## src/rtl/mul_dot_accumulator_if.sv

```systemverilog
// Product-in / result-out handshake bundle for the dot-product accumulator.
// The slave modport is the accumulator side; master is the producer/consumer side.
interface mul_dot_accumulator_if #(
    parameter int PW = 64,
    parameter int AW = 72,
    parameter int LW = 8
);
    logic          start;
    logic [LW-1:0] len;
    logic          prod_valid;
    logic          prod_ready;
    logic [PW-1:0] prod;
    logic          out_valid;
    logic          out_ready;
    logic [AW-1:0] acc_out;
    logic          overflow;
    logic          busy;

    modport slave (
        input  start, len, prod_valid, prod, out_ready,
        output prod_ready, out_valid, acc_out, overflow, busy
    );

    modport master (
        output start, len, prod_valid, prod, out_ready,
        input  prod_ready, out_valid, acc_out, overflow, busy
    );
endinterface

```

## src/rtl/mul_dot_accumulator.sv

```systemverilog
// Sums a programmed number of unsigned multiplier products into a wide accumulator
// and hands the result out over a valid/ready handshake, with a sticky carry-out flag.
module mul_dot_accumulator #(
    parameter int PW = 64,
    parameter int AW = 72,
    parameter int LW = 8
) (
    input  logic                   clk,
    input  logic                   rst,
    mul_dot_accumulator_if.slave   bus
);
    typedef enum logic [1:0] {IDLE, ACC, DONE} state_t;

    state_t        state;
    logic [LW-1:0] cnt;
    logic [AW-1:0] acc;
    logic          ovf;
    logic          prod_ready;
    logic          out_valid;
    logic          busy;
    logic [AW:0]   sum;

    // One extra bit on the adder exposes the carry out of bit AW-1.
    always_comb begin
        sum = {1'b0, acc} + {{(AW + 1 - PW){1'b0}}, bus.prod};
    end

    always_ff @(posedge clk) begin
        if (rst) begin
            state      <= IDLE;
            cnt        <= '0;
            acc        <= '0;
            ovf        <= 1'b0;
            prod_ready <= 1'b0;
            out_valid  <= 1'b0;
            busy       <= 1'b0;
        end else begin
            case (state)
                IDLE: begin
                    if (bus.start) begin
                        acc  <= '0;
                        ovf  <= 1'b0;
                        busy <= 1'b1;
                        if (bus.len != '0) begin
                            cnt        <= bus.len;
                            prod_ready <= 1'b1;
                            state      <= ACC;
                        end else begin
                            out_valid <= 1'b1;
                            state     <= DONE;
                        end
                    end
                end
                ACC: begin
                    // prod_ready is held high for the whole of ACC.
                    if (bus.prod_valid) begin
                        acc <= sum[AW-1:0];
                        ovf <= ovf | sum[AW];
                        cnt <= cnt - 1'b1;
                        if (cnt == LW'(1)) begin
                            prod_ready <= 1'b0;
                            out_valid  <= 1'b1;
                            state      <= DONE;
                        end
                    end
                end
                DONE: begin
                    if (bus.out_ready) begin
                        out_valid <= 1'b0;
                        busy      <= 1'b0;
                        state     <= IDLE;
                    end
                end
                default: begin
                    prod_ready <= 1'b0;
                    out_valid  <= 1'b0;
                    busy       <= 1'b0;
                    state      <= IDLE;
                end
            endcase
        end
    end

    assign bus.prod_ready = prod_ready;
    assign bus.out_valid  = out_valid;
    assign bus.acc_out    = acc;
    assign bus.overflow   = ovf;
    assign bus.busy       = busy;
endmodule

```

## src/flat_wrapper.sv

```systemverilog
// flat-port wrapper written by rule: the top's interface ports become plain ports
module mul_dot_accumulator_flat 
#(
    parameter int PW = 64,
    parameter int AW = 72,
    parameter int LW = 8
)
  (clk, rst, bus_start, bus_len, bus_prod_valid, bus_prod, bus_out_ready, bus_prod_ready, bus_out_valid, bus_acc_out, bus_overflow, bus_busy);
  mul_dot_accumulator_if #(.PW(PW), .AW(AW), .LW(LW)) bus_i ();
  input  logic clk;
  input  logic rst;
  input wire logic [$bits(bus_i.start)-1:0] bus_start;
  input wire logic [$bits(bus_i.len)-1:0] bus_len;
  input wire logic [$bits(bus_i.prod_valid)-1:0] bus_prod_valid;
  input wire logic [$bits(bus_i.prod)-1:0] bus_prod;
  input wire logic [$bits(bus_i.out_ready)-1:0] bus_out_ready;
  output wire logic [$bits(bus_i.prod_ready)-1:0] bus_prod_ready;
  output wire logic [$bits(bus_i.out_valid)-1:0] bus_out_valid;
  output wire logic [$bits(bus_i.acc_out)-1:0] bus_acc_out;
  output wire logic [$bits(bus_i.overflow)-1:0] bus_overflow;
  output wire logic [$bits(bus_i.busy)-1:0] bus_busy;
  assign bus_i.start = bus_start;
  assign bus_i.len = bus_len;
  assign bus_i.prod_valid = bus_prod_valid;
  assign bus_i.prod = bus_prod;
  assign bus_i.out_ready = bus_out_ready;
  assign bus_prod_ready = bus_i.prod_ready;
  assign bus_out_valid = bus_i.out_valid;
  assign bus_acc_out = bus_i.acc_out;
  assign bus_overflow = bus_i.overflow;
  assign bus_busy = bus_i.busy;
  mul_dot_accumulator #(.PW(PW), .AW(AW), .LW(LW)) u_core (.clk(clk), .rst(rst), .bus(bus_i));
endmodule
```

## config.mk

```make
export PLATFORM = asap7
export DESIGN_NAME = mul_dot_accumulator_flat
export DESIGN_NICKNAME = d
export VERILOG_FILES = /design/src/rtl/mul_dot_accumulator_if.sv /design/src/rtl/mul_dot_accumulator.sv /design/src/flat_wrapper.sv
export SDC_FILE = /design/constraint.sdc
export NUM_CORES = 1
export LEC_CHECK = 0
export ABC_AREA = 1
export BUFFER_PORTS_ARGS = -buffer_cell BUFx2_ASAP7_75t_R
export CORE_MARGIN = 1
export CORE_UTILIZATION = 55
export CORNER = WC
export CTS_BUF_LIST = BUFx8_ASAP7_75t_R
export CTS_CLUSTER_DIAMETER = 25
export DETAILED_ROUTE_END_ITERATION = 10
export MAX_ROUTING_LAYER = M5
export PLACE_DENSITY_LB_ADDON = 0.05
export SLEW_MARGIN = 30
export SYNTH_ARGS = -nofsm -noshare
export SYNTH_HDL_FRONTEND = slang
export SYNTH_SLANG_ARGS = --single-unit
export TNS_END_PERCENT = 5
```

## constraint.sdc

```tcl
# times in ps, capacitances in fF
create_clock -name clk -period 510 [get_ports clk]
set_input_delay 25.5 -clock clk [delete_from_list [all_inputs] [get_ports clk]]
set_output_delay 25.5 -clock clk [all_outputs]
set_load 0.5 [all_outputs]
```

==> out/metrics.yaml, run 1 <==
fin_ws_ps: -26.2
io_pins: 153
clock_latency_ps: 83
switching_power_w: 0.000423
via_per_inst: 6.68
diodes: 0
dp.cells: 2062
finalCriticalPeriod_ps: 536
avgSynthCellArea_um2: 0.102
timing.fmax_mhz: 1860
vias: 14000
max_stage_delay_ps: 89
p_per_area_nw_per_um2: 4730
arrival_ps: 595
max-cap-violations: 0
root_buffer: "BUFx8"
whs_ps: 6.22
comb_power_share_pct: 62.2
hold_path.class: "in2reg"
synth_comb_area_leader: "compound AO/OA/AOI/OAI gates"
wl_um: 4060
cts_tree: "built"
async_flop_share_pct: 0
area_growth_pct: 19.8
cp.required_ps: 568
sw_frac_of_total_pct: 45.4
status: "complete, but fails checks"
netlist.area_leader.share_pct: 15.7
setup_viol: 44
synth_xor_area_share_pct: 8.33
yosysSeqAreaShare_pct: 15.2
cp_top_family: "compound AO/OA/AOI/OAI gates"
drt_first_pass_iters: 4
place_congestion: 0.686
hpwl_um: 3440
final_cells: 2095
worst-setup-path-type: "reg2reg"
crit_fanout: 6
max_slew_margin_pct: 30.8
htreeDepth: 3
gr-total-overflow: 0
syn-cell-area_um2: 165
period_share_pct: 105
syn_nets: 1688
end_kind: "flip-flop"
grt_pass1_wl_um: 6330
synth-compound-area-share_pct: 33.2
drt_first_iter_violations: 173
rsz0062_at_grt: "yes"
start_util_pct: 56.1
core_area_um2: 293
yosysWarnings: 1
drc: 0
finalHoldViolCount: 0
setup_tns_ps: -520
synth-simple-area-share_pct: 32.1
placed_area_um2: 192
worst_setup_path_start_kind: "flip-flop"
dieArea_um2: 372
fp.dieH_um: 19.3
synth_top_area_cell: "AOI21x1"
cts_sinks: 86
fin_nets: 2042
layout-drive-gt1-share_pct: 36.1
max_slew.worst_pin.slew_ps: 221
synthDistinctLibCells: 38
clk_pin_slew_ps: 28
io_buffers: 152
violations: "setup timing"
p_clk_share_pct: 13.3
intPower_w: 0.000506
final_util_pct: 67.3
synth_seq_cells: 86
rows: 63
grt_max_degree: 58
die_x_um: 19.3
postRouteAntennaNets: 0
wl_per_cell_um: 1.94
syn_inst: 1610
fin_skew_ps: 4.75
crit_chain: "BUFx3 -> XNOR2x1 -> NAND2x1 -> BUFx2 -> OAI21x1 -> AOI21x1 -> OAI21x1 -> AOI21x1 -> OAI21x1 -> BUFx3 -> AOI21x1 -> AOI21x1 -> NAND2x1 -> AOI21x1"
crit_buf_inv: 3
crit_top_cell: "AOI21x1"
numCtsBuffers: 9
slowest_stage: "DFFHQNx1"
synth_ff_type: "DFFHQNx1"
post_synth_fa_ha_maj_area_fraction_pct: 0.682
final-max-slew-violation-count: 0
first_global_vias: 12900
ir_worst_vdd_uv: 3620
fin_area_um2: 197
synthTopCellsByArea: "AOI21x1, DFFHQNx1, NAND2x1, OAI21x1, NOR2x1"
clockBufferDepth: 2
grt_use_total_pct: 17.5
leakagePower_nw: 2770
pwr-share-seq_pct: 24.5
metal layers:
metal	routed length, µm	vias up	global-route usage, %
M6	0	0	-
M5	82	0	2.28
M7	0	-	-
M4	358	96	2.54
M1	-	5747	-
M2	1700	7465	33.5
M3	1920	688	26.6
what timing repair did:
action                     in CTS  in global routing
gates cloned                    0                  0
setup buffers                   7                 10
resized for setup               9                 18
pin swaps                      18                 24
setup endpoints to repair      46                 52
hold buffers                    0                  0
cells in the final DEF, fill, tap and decap left out, types with 5 or more instances in the layout:
master	netlist	final
INVx2	25	30
XNOR2x1	5	5
BUFx3	2	43
AO32x1	5	5
NOR2x1	148	144
NAND2x1	245	240
MAJx2	7	7
DFFHQNx1	86	86
XOR2x2	33	33
NAND2x2	4	9
BUFx6f	3	7
OA21x2	29	29
BUFx8	0	10
XNOR2x2	47	47
AND2x2	141	140
BUFx2	26	324
OAI21x1	147	147
OR2x2	8	8
INVx1	291	285
AND3x1	14	14
AOI21x1	221	221
OR3x1	15	15
AO21x1	73	73
NOR2x2	4	8
through the flow:
step                      setup WS [ps]  power (W)
after floorplan                   -30.2   0.000670
after global placement            -20.0   0.000799
after detailed placement          -28.6   0.000801
after CTS                         -21.2   0.000927
after global routing              -42.0   0.000969
final                             -26.2   0.000932
synthesized netlist by cell type (8+ instances only):
master	instances
OAI21x1	147
INVx2	25
XNOR2x2	47
OR2x2	8
AND2x2	141
OR3x1	15
NOR2x1	148
AOI21x1	221
DFFHQNx1	86
BUFx2	26
INVx1	291
XOR2x2	33
NAND2x1	245
AND3x1	14
OA21x2	29
AO21x1	73
cell type report:
cell class / count / area [µm²]
clock buffers: 10 / 1.75
clock inverters: 6 / 0.554
fillers: 1840 / 96.0
inverters: 318 / 14.4
multi-input cells: 1173 / 123
flip-flops and latches: 86 / 25.1
well taps: 126 / 3.67
repair buffers: 376 / 28.6
power groups by stage:
stage	logic, W	clock network [W]	registers (W)
final	0.000579	0.000124	0.000229
after global routing	0.000607	0.000131	0.000231
after CTS	0.000572	0.000126	0.000229
after detailed placement	0.000566	0	0.000235
after global placement	0.000564	0	0.000235
after floorplan	0.000436	0	0.000234
kinds of logic (layout without fill, tap and decap cells):
kind of cell / after synthesis / in the layout
xor gates and xnor gates: 85 / 85
and+or+nand+nor: 592 / 592
buffers and inverters: 351 / 710
adders and majority gates: 8 / 8
DFF: 86 / 86
AOI/OAI and AO/OA: 488 / 488
worst paths after layout:
kind / start / end / slack (ps) / cells past startpoint
worst max register to register: u_core.bus.acc_out[9] / u_core.bus.acc_out[62] / -26 / 14
worst min register to register: u_core.bus.out_valid / u_core.bus.out_valid / 77 / 1
worst min-delay path: rst / u_core.bus.prod_ready / 6 / 2
worst max-delay path: u_core.bus.acc_out[9] / u_core.bus.acc_out[62] / -26 / 14
registers in the layout, indices dropped and copies added, names as in the netlist:
signal,flops
u_core.bus.acc_out,72
u_core.cnt,8
u_core.bus.busy,1
u_core.bus.out_valid,1
u_core.bus.overflow,1
u_core.state,2
u_core.bus.prod_ready,1
Note: power is estimated with default switching activity, not from simulation.
==> inputs of run 2 (changes only) <==
Settings changed: TNS_END_PERCENT 5 to 50.
==> out/metrics.yaml, run 2 (same netlist as run 1, synthesis figures left out) <==
max_slew.worst_pin.slew_ps: 206
clockBufferDepth: 2
layout_commonest_cell: "BUFx2"
p_clk_share_pct: 13.5
sw_frac_of_total_pct: 45.5
worstHoldStart: "bus_len[0]"
io_buffers: 152
max-cap-violations: 0
finalHoldViolCount: 0
core_area_um2: 293
arrival_ps: 592
drt_first_iter_violations: 155
drt_first_pass_iters: 4
grt_use_total_pct: 17.1
clk_pin_slew_ps: 29
dp.cells: 2057
rsz0062_at_grt: "yes"
intPower_w: 0.000509
root_buffer: "BUFx8"
final_cells: 2105
n_fill_cell: 1849
leakagePower_nw: 2840
numCtsBuffers: 9
crit_fanout: 6
gr-total-overflow: 0
finalCriticalPeriod_ps: 534
p_per_area_nw_per_um2: 4700
area_growth_pct: 21.5
cp.required_ps: 568
wl_um: 3980
startpoint: "u_core.bus.acc_out[8]"
wl_per_cell_um: 1.89
final-max-slew-violation-count: 0
seq_area_um2: 25.1
worst-setup-path-type: "reg2reg"
end_kind: "flip-flop"
place_congestion: 0.696
fin_nets: 2052
rows: 63
pwr-share-seq_pct: 24.3
largest_reg_flops: 72
worst_setup_path_start_kind: "flip-flop"
hpwl_um: 3360
r2r-start: "u_core.bus.acc_out[8]"
hold_path.class: "in2reg"
fin_skew_ps: 7.00
htreeDepth: 3
cts_tree: "built"
die_x_um: 19.3
clock_latency_ps: 83
drc: 0
max_slew_margin_pct: 35.7
cts_sinks: 86
period_share_pct: 105
vias: 14000
setup_viol: 40
diodes: 0
dieArea_um2: 372
via_per_inst: 6.64
timing.fmax_mhz: 1870
layout_common_cells: "BUFx2, INVx1, NAND2x1, AOI21x1, OAI21x1"
grt_max_degree: 58
layout-drive-gt1-share_pct: 37.0
fp.dieH_um: 19.3
ir_worst_vdd_uv: 2280
start_util_pct: 56.1
violations: "setup timing"
fin_ws_ps: -23.8
grt_pass1_wl_um: 6220
io_pins: 153
multi_input_area_um2: 123
switching_power_w: 0.000428
postRouteAntennaNets: 0
whs_ps: 8.83
dp_slack_ps: -38.6
final_util_pct: 68.2
comb_power_share_pct: 62.2
first_global_vias: 13000
status: "complete, but fails checks"
run 2: cell count changes in the layout (fill, tap and decap cells not counted), sizes merged:
cell     previous run  this run
CKINVDC             0         3
BUF               386       395
INV               324       322
run 2: per-layer routing:
metal,vias to the layer above,GRT usage (%),wire (µm)
M7,-,-,0
M6,0,-,0
M5,0,2.26,95
M4,102,2.76,343
M3,658,28.0,2010
M2,7445,30.2,1530
M1,5769,-,-
run 2: metrics by stage:
stage / instance area, µm² / setup TNS [ps] / total power, W
6_report: 200 / -386 / 0.000940
5_1_grt: 200 / -1212 / 0.000976
4_1_cts: 198 / -461 / 0.000934
3_5_place_dp: 192 / -682 / 0.000801
3_3_place_gp: 192 / -380 / 0.000797
2_1_floorplan: 165 / -178 / 0.000670
run 2: final cells by class:
class / instances / area share [%]
inverter: 318 / 7.28
clock buffer: 9 / 0.788
timing repair buffer: 386 / 15.2
clock inverter: 7 / 0.700
tap: 126 / 1.84
sequential: 86 / 12.5
multi-input combinational: 1173 / 61.7
run 2: timing repair:
| action | CTS | global route |
|---|---|---|
| hold buffers | 1 | 0 |
| resized for setup | 30 | 26 |
| hold endpoints to repair | 1 | 0 |
| setup buffers | 18 | 11 |
| pin swaps | 46 | 63 |
| endpoints found under the setup margin | 46 | 50 |
run 2: path summary, 6_finish.rpt:
check                            to  slack (ps)  cells past startpoint
max          u_core.bus.acc_out[61]         -24                     13
min                   u_core.cnt[0]           9                      3
max reg2reg  u_core.bus.acc_out[61]         -24                     13
min reg2reg    u_core.bus.out_valid          81                      1
run 2: power groups by stage:
| stage | clock network [W] | logic (W) | registers, W |
|---|---|---|---|
| floorplan | 0 | 0.000437 | 0.000234 |
| global placement | 0 | 0.000563 | 0.000235 |
| detailed placement | 0 | 0.000566 | 0.000235 |
| CTS | 0.000128 | 0.000577 | 0.000229 |
| global route | 0.000134 | 0.000612 | 0.000230 |
| finish | 0.000127 | 0.000584 | 0.000229 |
run 2: critical path, cell delays in order (launching register included):
cell,delay (ps)
DFFHQNx1,101
BUFx3,41
XOR2x2,48
NOR2x1,17
NAND2x1,28
NOR2x1,29
NAND2x2,28
NAND2x2,19
AOI21x1,29
OAI21x1,55
AND2x2,55
OAI21x1,20
NAND2x1,18
AOI21x1,18
==> inputs of run 3 (changes only) <==
Settings changed: ABC_AREA 1 to not set, CORE_UTILIZATION 55 to 43.
==> out/metrics.yaml, run 3 <==
numCtsBuffers: 9
vias: 15300
grt_pass1_wl_um: 7210
netlist.area_leader.share_pct: 15.9
crit_top_cell: "AO21x2"
end_kind: "flip-flop"
hpwl_um: 3950
ir_worst_vdd_uv: 1590
place_congestion: 0.680
io_pins: 153
worstReg2RegEnd: "u_core.bus.acc_out[44]"
drc: 0
grt_max_degree: 46
leakagePower_nw: 3220
synth_top_area_cell: "DFFHQNx1"
reg2reg_slack_ps: -173
cp_top_family: "compound AO/OA/AOI/OAI gates"
syn-cell-area_um2: 158
hold_path.class: "in2reg"
final_util_pct: 57.6
r2r-start: "u_core.bus.acc_out[0]"
crit_chain: "INVx1 -> AND2x4 -> FAx1 -> INVx1 -> MAJx2 -> MAJx2 -> AO21x2 -> AO221x1 -> AO21x2 -> AOI221x1 -> OA21x2 -> XNOR2x2 -> AOI21x1 -> AO21x2"
cp.required_ps: 576
start_util_pct: 43.7
wl_m4_um: 387
status: "complete, but fails checks"
period_share_pct: 134
timing.fmax_mhz: 1460
syn_inst: 1378
fin_skew_ps: 6.63
fp.dieH_um: 21.2
async_flop_share_pct: 0
worst_setup_path_start_kind: "flip-flop"
grt_use_total_pct: 16.5
violations: "setup timing"
core_area_um2: 361
clk_pin_slew_ps: 29
dieArea_um2: 448
max_slew.worst_pin.slew_ps: 170
p_total_w: 0.000720
gr-total-overflow: 0
wl_um: 4780
m3_length_um: 2380
placed_area_um2: 204
layout-drive-gt1-share_pct: 61.3
synthTopCellsByArea: "DFFHQNx1, XNOR2x2, AND2x2, AO21x1, OA21x2"
slowest_stage: "DFFHQNx1"
largest_reg_flops: 72
max_slew_margin_pct: 47.0
wl_m2_um: 1910
yosysWarnings: 1
fin_nets: 2029
clock_latency_ps: 85
worst-setup-path-type: "reg2reg"
crit_fanout: 4
setup_viol: 66
clockBufferDepth: 2
syn_nets: 1456
final-max-slew-violation-count: 0
drt_first_pass_iters: 4
via_per_inst: 7.28
cts_sinks: 86
cts_tree: "built"
finalCriticalPeriod_ps: 683
max-cap-violations: 0
synth_seq_cells: 86
area_growth_pct: 31.7
holdPathStages: 4
first_global_vias: 13800
layout_commonest_cell: "BUFx2"
fin_ws_ps: -173
rr_worst_depth: 14
avgSynthCellArea_um2: 0.115
drt_first_iter_violations: 304
synthDistinctLibCells: 48
setup_tns_ps: -7458
postRouteAntennaNets: 0
fin_area_um2: 208
htreeDepth: 3
arrival_ps: 749
max_stage_delay_ps: 85
p_per_area_nw_per_um2: 3460
crit_buf_inv: 2
rsz0062_at_grt: "yes"
io_buffers: 152
rows: 70
worstHoldStart: "bus_len[0]"
root_buffer: "BUFx8"
synth_ff_type: "DFFHQNx1"
yosysSeqAreaShare_pct: 15.9
wl_per_cell_um: 2.28
die_x_um: 21.2
layout_common_cells: "BUFx2, AND2x2, AO21x1, INVx1, XNOR2x2"
finalHoldViolCount: 0
synth_most_common_cell: "AND2x2"
diodes: 0
worstHoldEndpoint: "u_core.cnt[0]"
synthTopCellsByCount: "AND2x2, AO21x1, INVx1"
## run 3: through the flow
step	setup slack (ps)	std cells	hold slack [ps]
after CTS	-175	2091	3.57
final	-173	2095	7.64
after floorplan	-148	1378	59.2
after detailed placement	-179	2064	100
after global placement	-167	2064	98.2
after global routing	-194	2095	6.21
## run 3: kinds of logic (layout without fill, tap and decap cells)
group / after synthesis / in the layout / share of synthesized area (%)
buf+inv: 203 / 780 / 7.05
fa+ha+maj: 30 / 30 / 2.54
compound gates: 446 / 446 / 34.0
simple gates: 495 / 495 / 28.5
flops: 86 / 86 / 15.9
xor+xnor: 118 / 118 / 12.1
## run 3: layer usage
layer | part of all wire [%] | vias up | GRT usage, %
M1 | - | 6018 | -
M2 | 40 | 8329 | 29.7
M3 | 50 | 788 | 26.8
M4 | 8.1 | 117 | 2.44
M5 | 2.1 | 0 | 2.18
M6 | 0 | 0 | -
M7 | 0 | - | -
## run 3: where the power goes
part	leakage, nW	switching, W	internal (W)	total, W
combinational	2960	0.000190	0.000209	0.000401
clock	38.4	0.0000687	0.0000522	0.000121
sequential	223	0.0000137	0.000184	0.000198
## run 3: worst max-delay path by stage
| stage | slack (ps) | end | start | depth (start not counted) |
|---|---|---|---|---|
| 2_1_floorplan | -148 | u_core.bus.acc_out[44] | u_core.bus.acc_out[0] | 14 |
| 3_3_place_gp | -167 | u_core.bus.acc_out[44] | u_core.bus.acc_out[0] | 14 |
| 3_5_place_dp | -179 | u_core.bus.acc_out[44] | u_core.bus.acc_out[0] | 14 |
| 4_1_cts | -175 | u_core.bus.acc_out[44] | u_core.bus.acc_out[0] | 14 |
| 5_1_grt | -194 | u_core.bus.acc_out[44] | u_core.bus.acc_out[0] | 14 |
| 6_report | -173 | u_core.bus.acc_out[44] | u_core.bus.acc_out[0] | 14 |
## run 3: area by class of cell
class / count / area [µm²]
Sequential cell: 86 / 25.1
Multi-Input combinational cell: 1089 / 122
Timing Repair Buffer: 615 / 47.2
Inverter: 150 / 7.26
Clock inverter: 6 / 0.962
Fill cell: 2183 / 153
Tap cell: 140 / 4.08
Clock buffer: 9 / 1.57
## run 3: timing repair
item,in CTS,in global routing
hold endpoints to repair,0,0
resized for setup,20,6
hold buffers,0,0
setup buffers,13,7
pin swaps,60,32
setup endpoints to repair,66,67
## run 3: tightest hold or removal path, cell delays in order
cell,delay (ps)
BUFx2,28
AOI21x1,15
AO221x1,33
INVx1,11
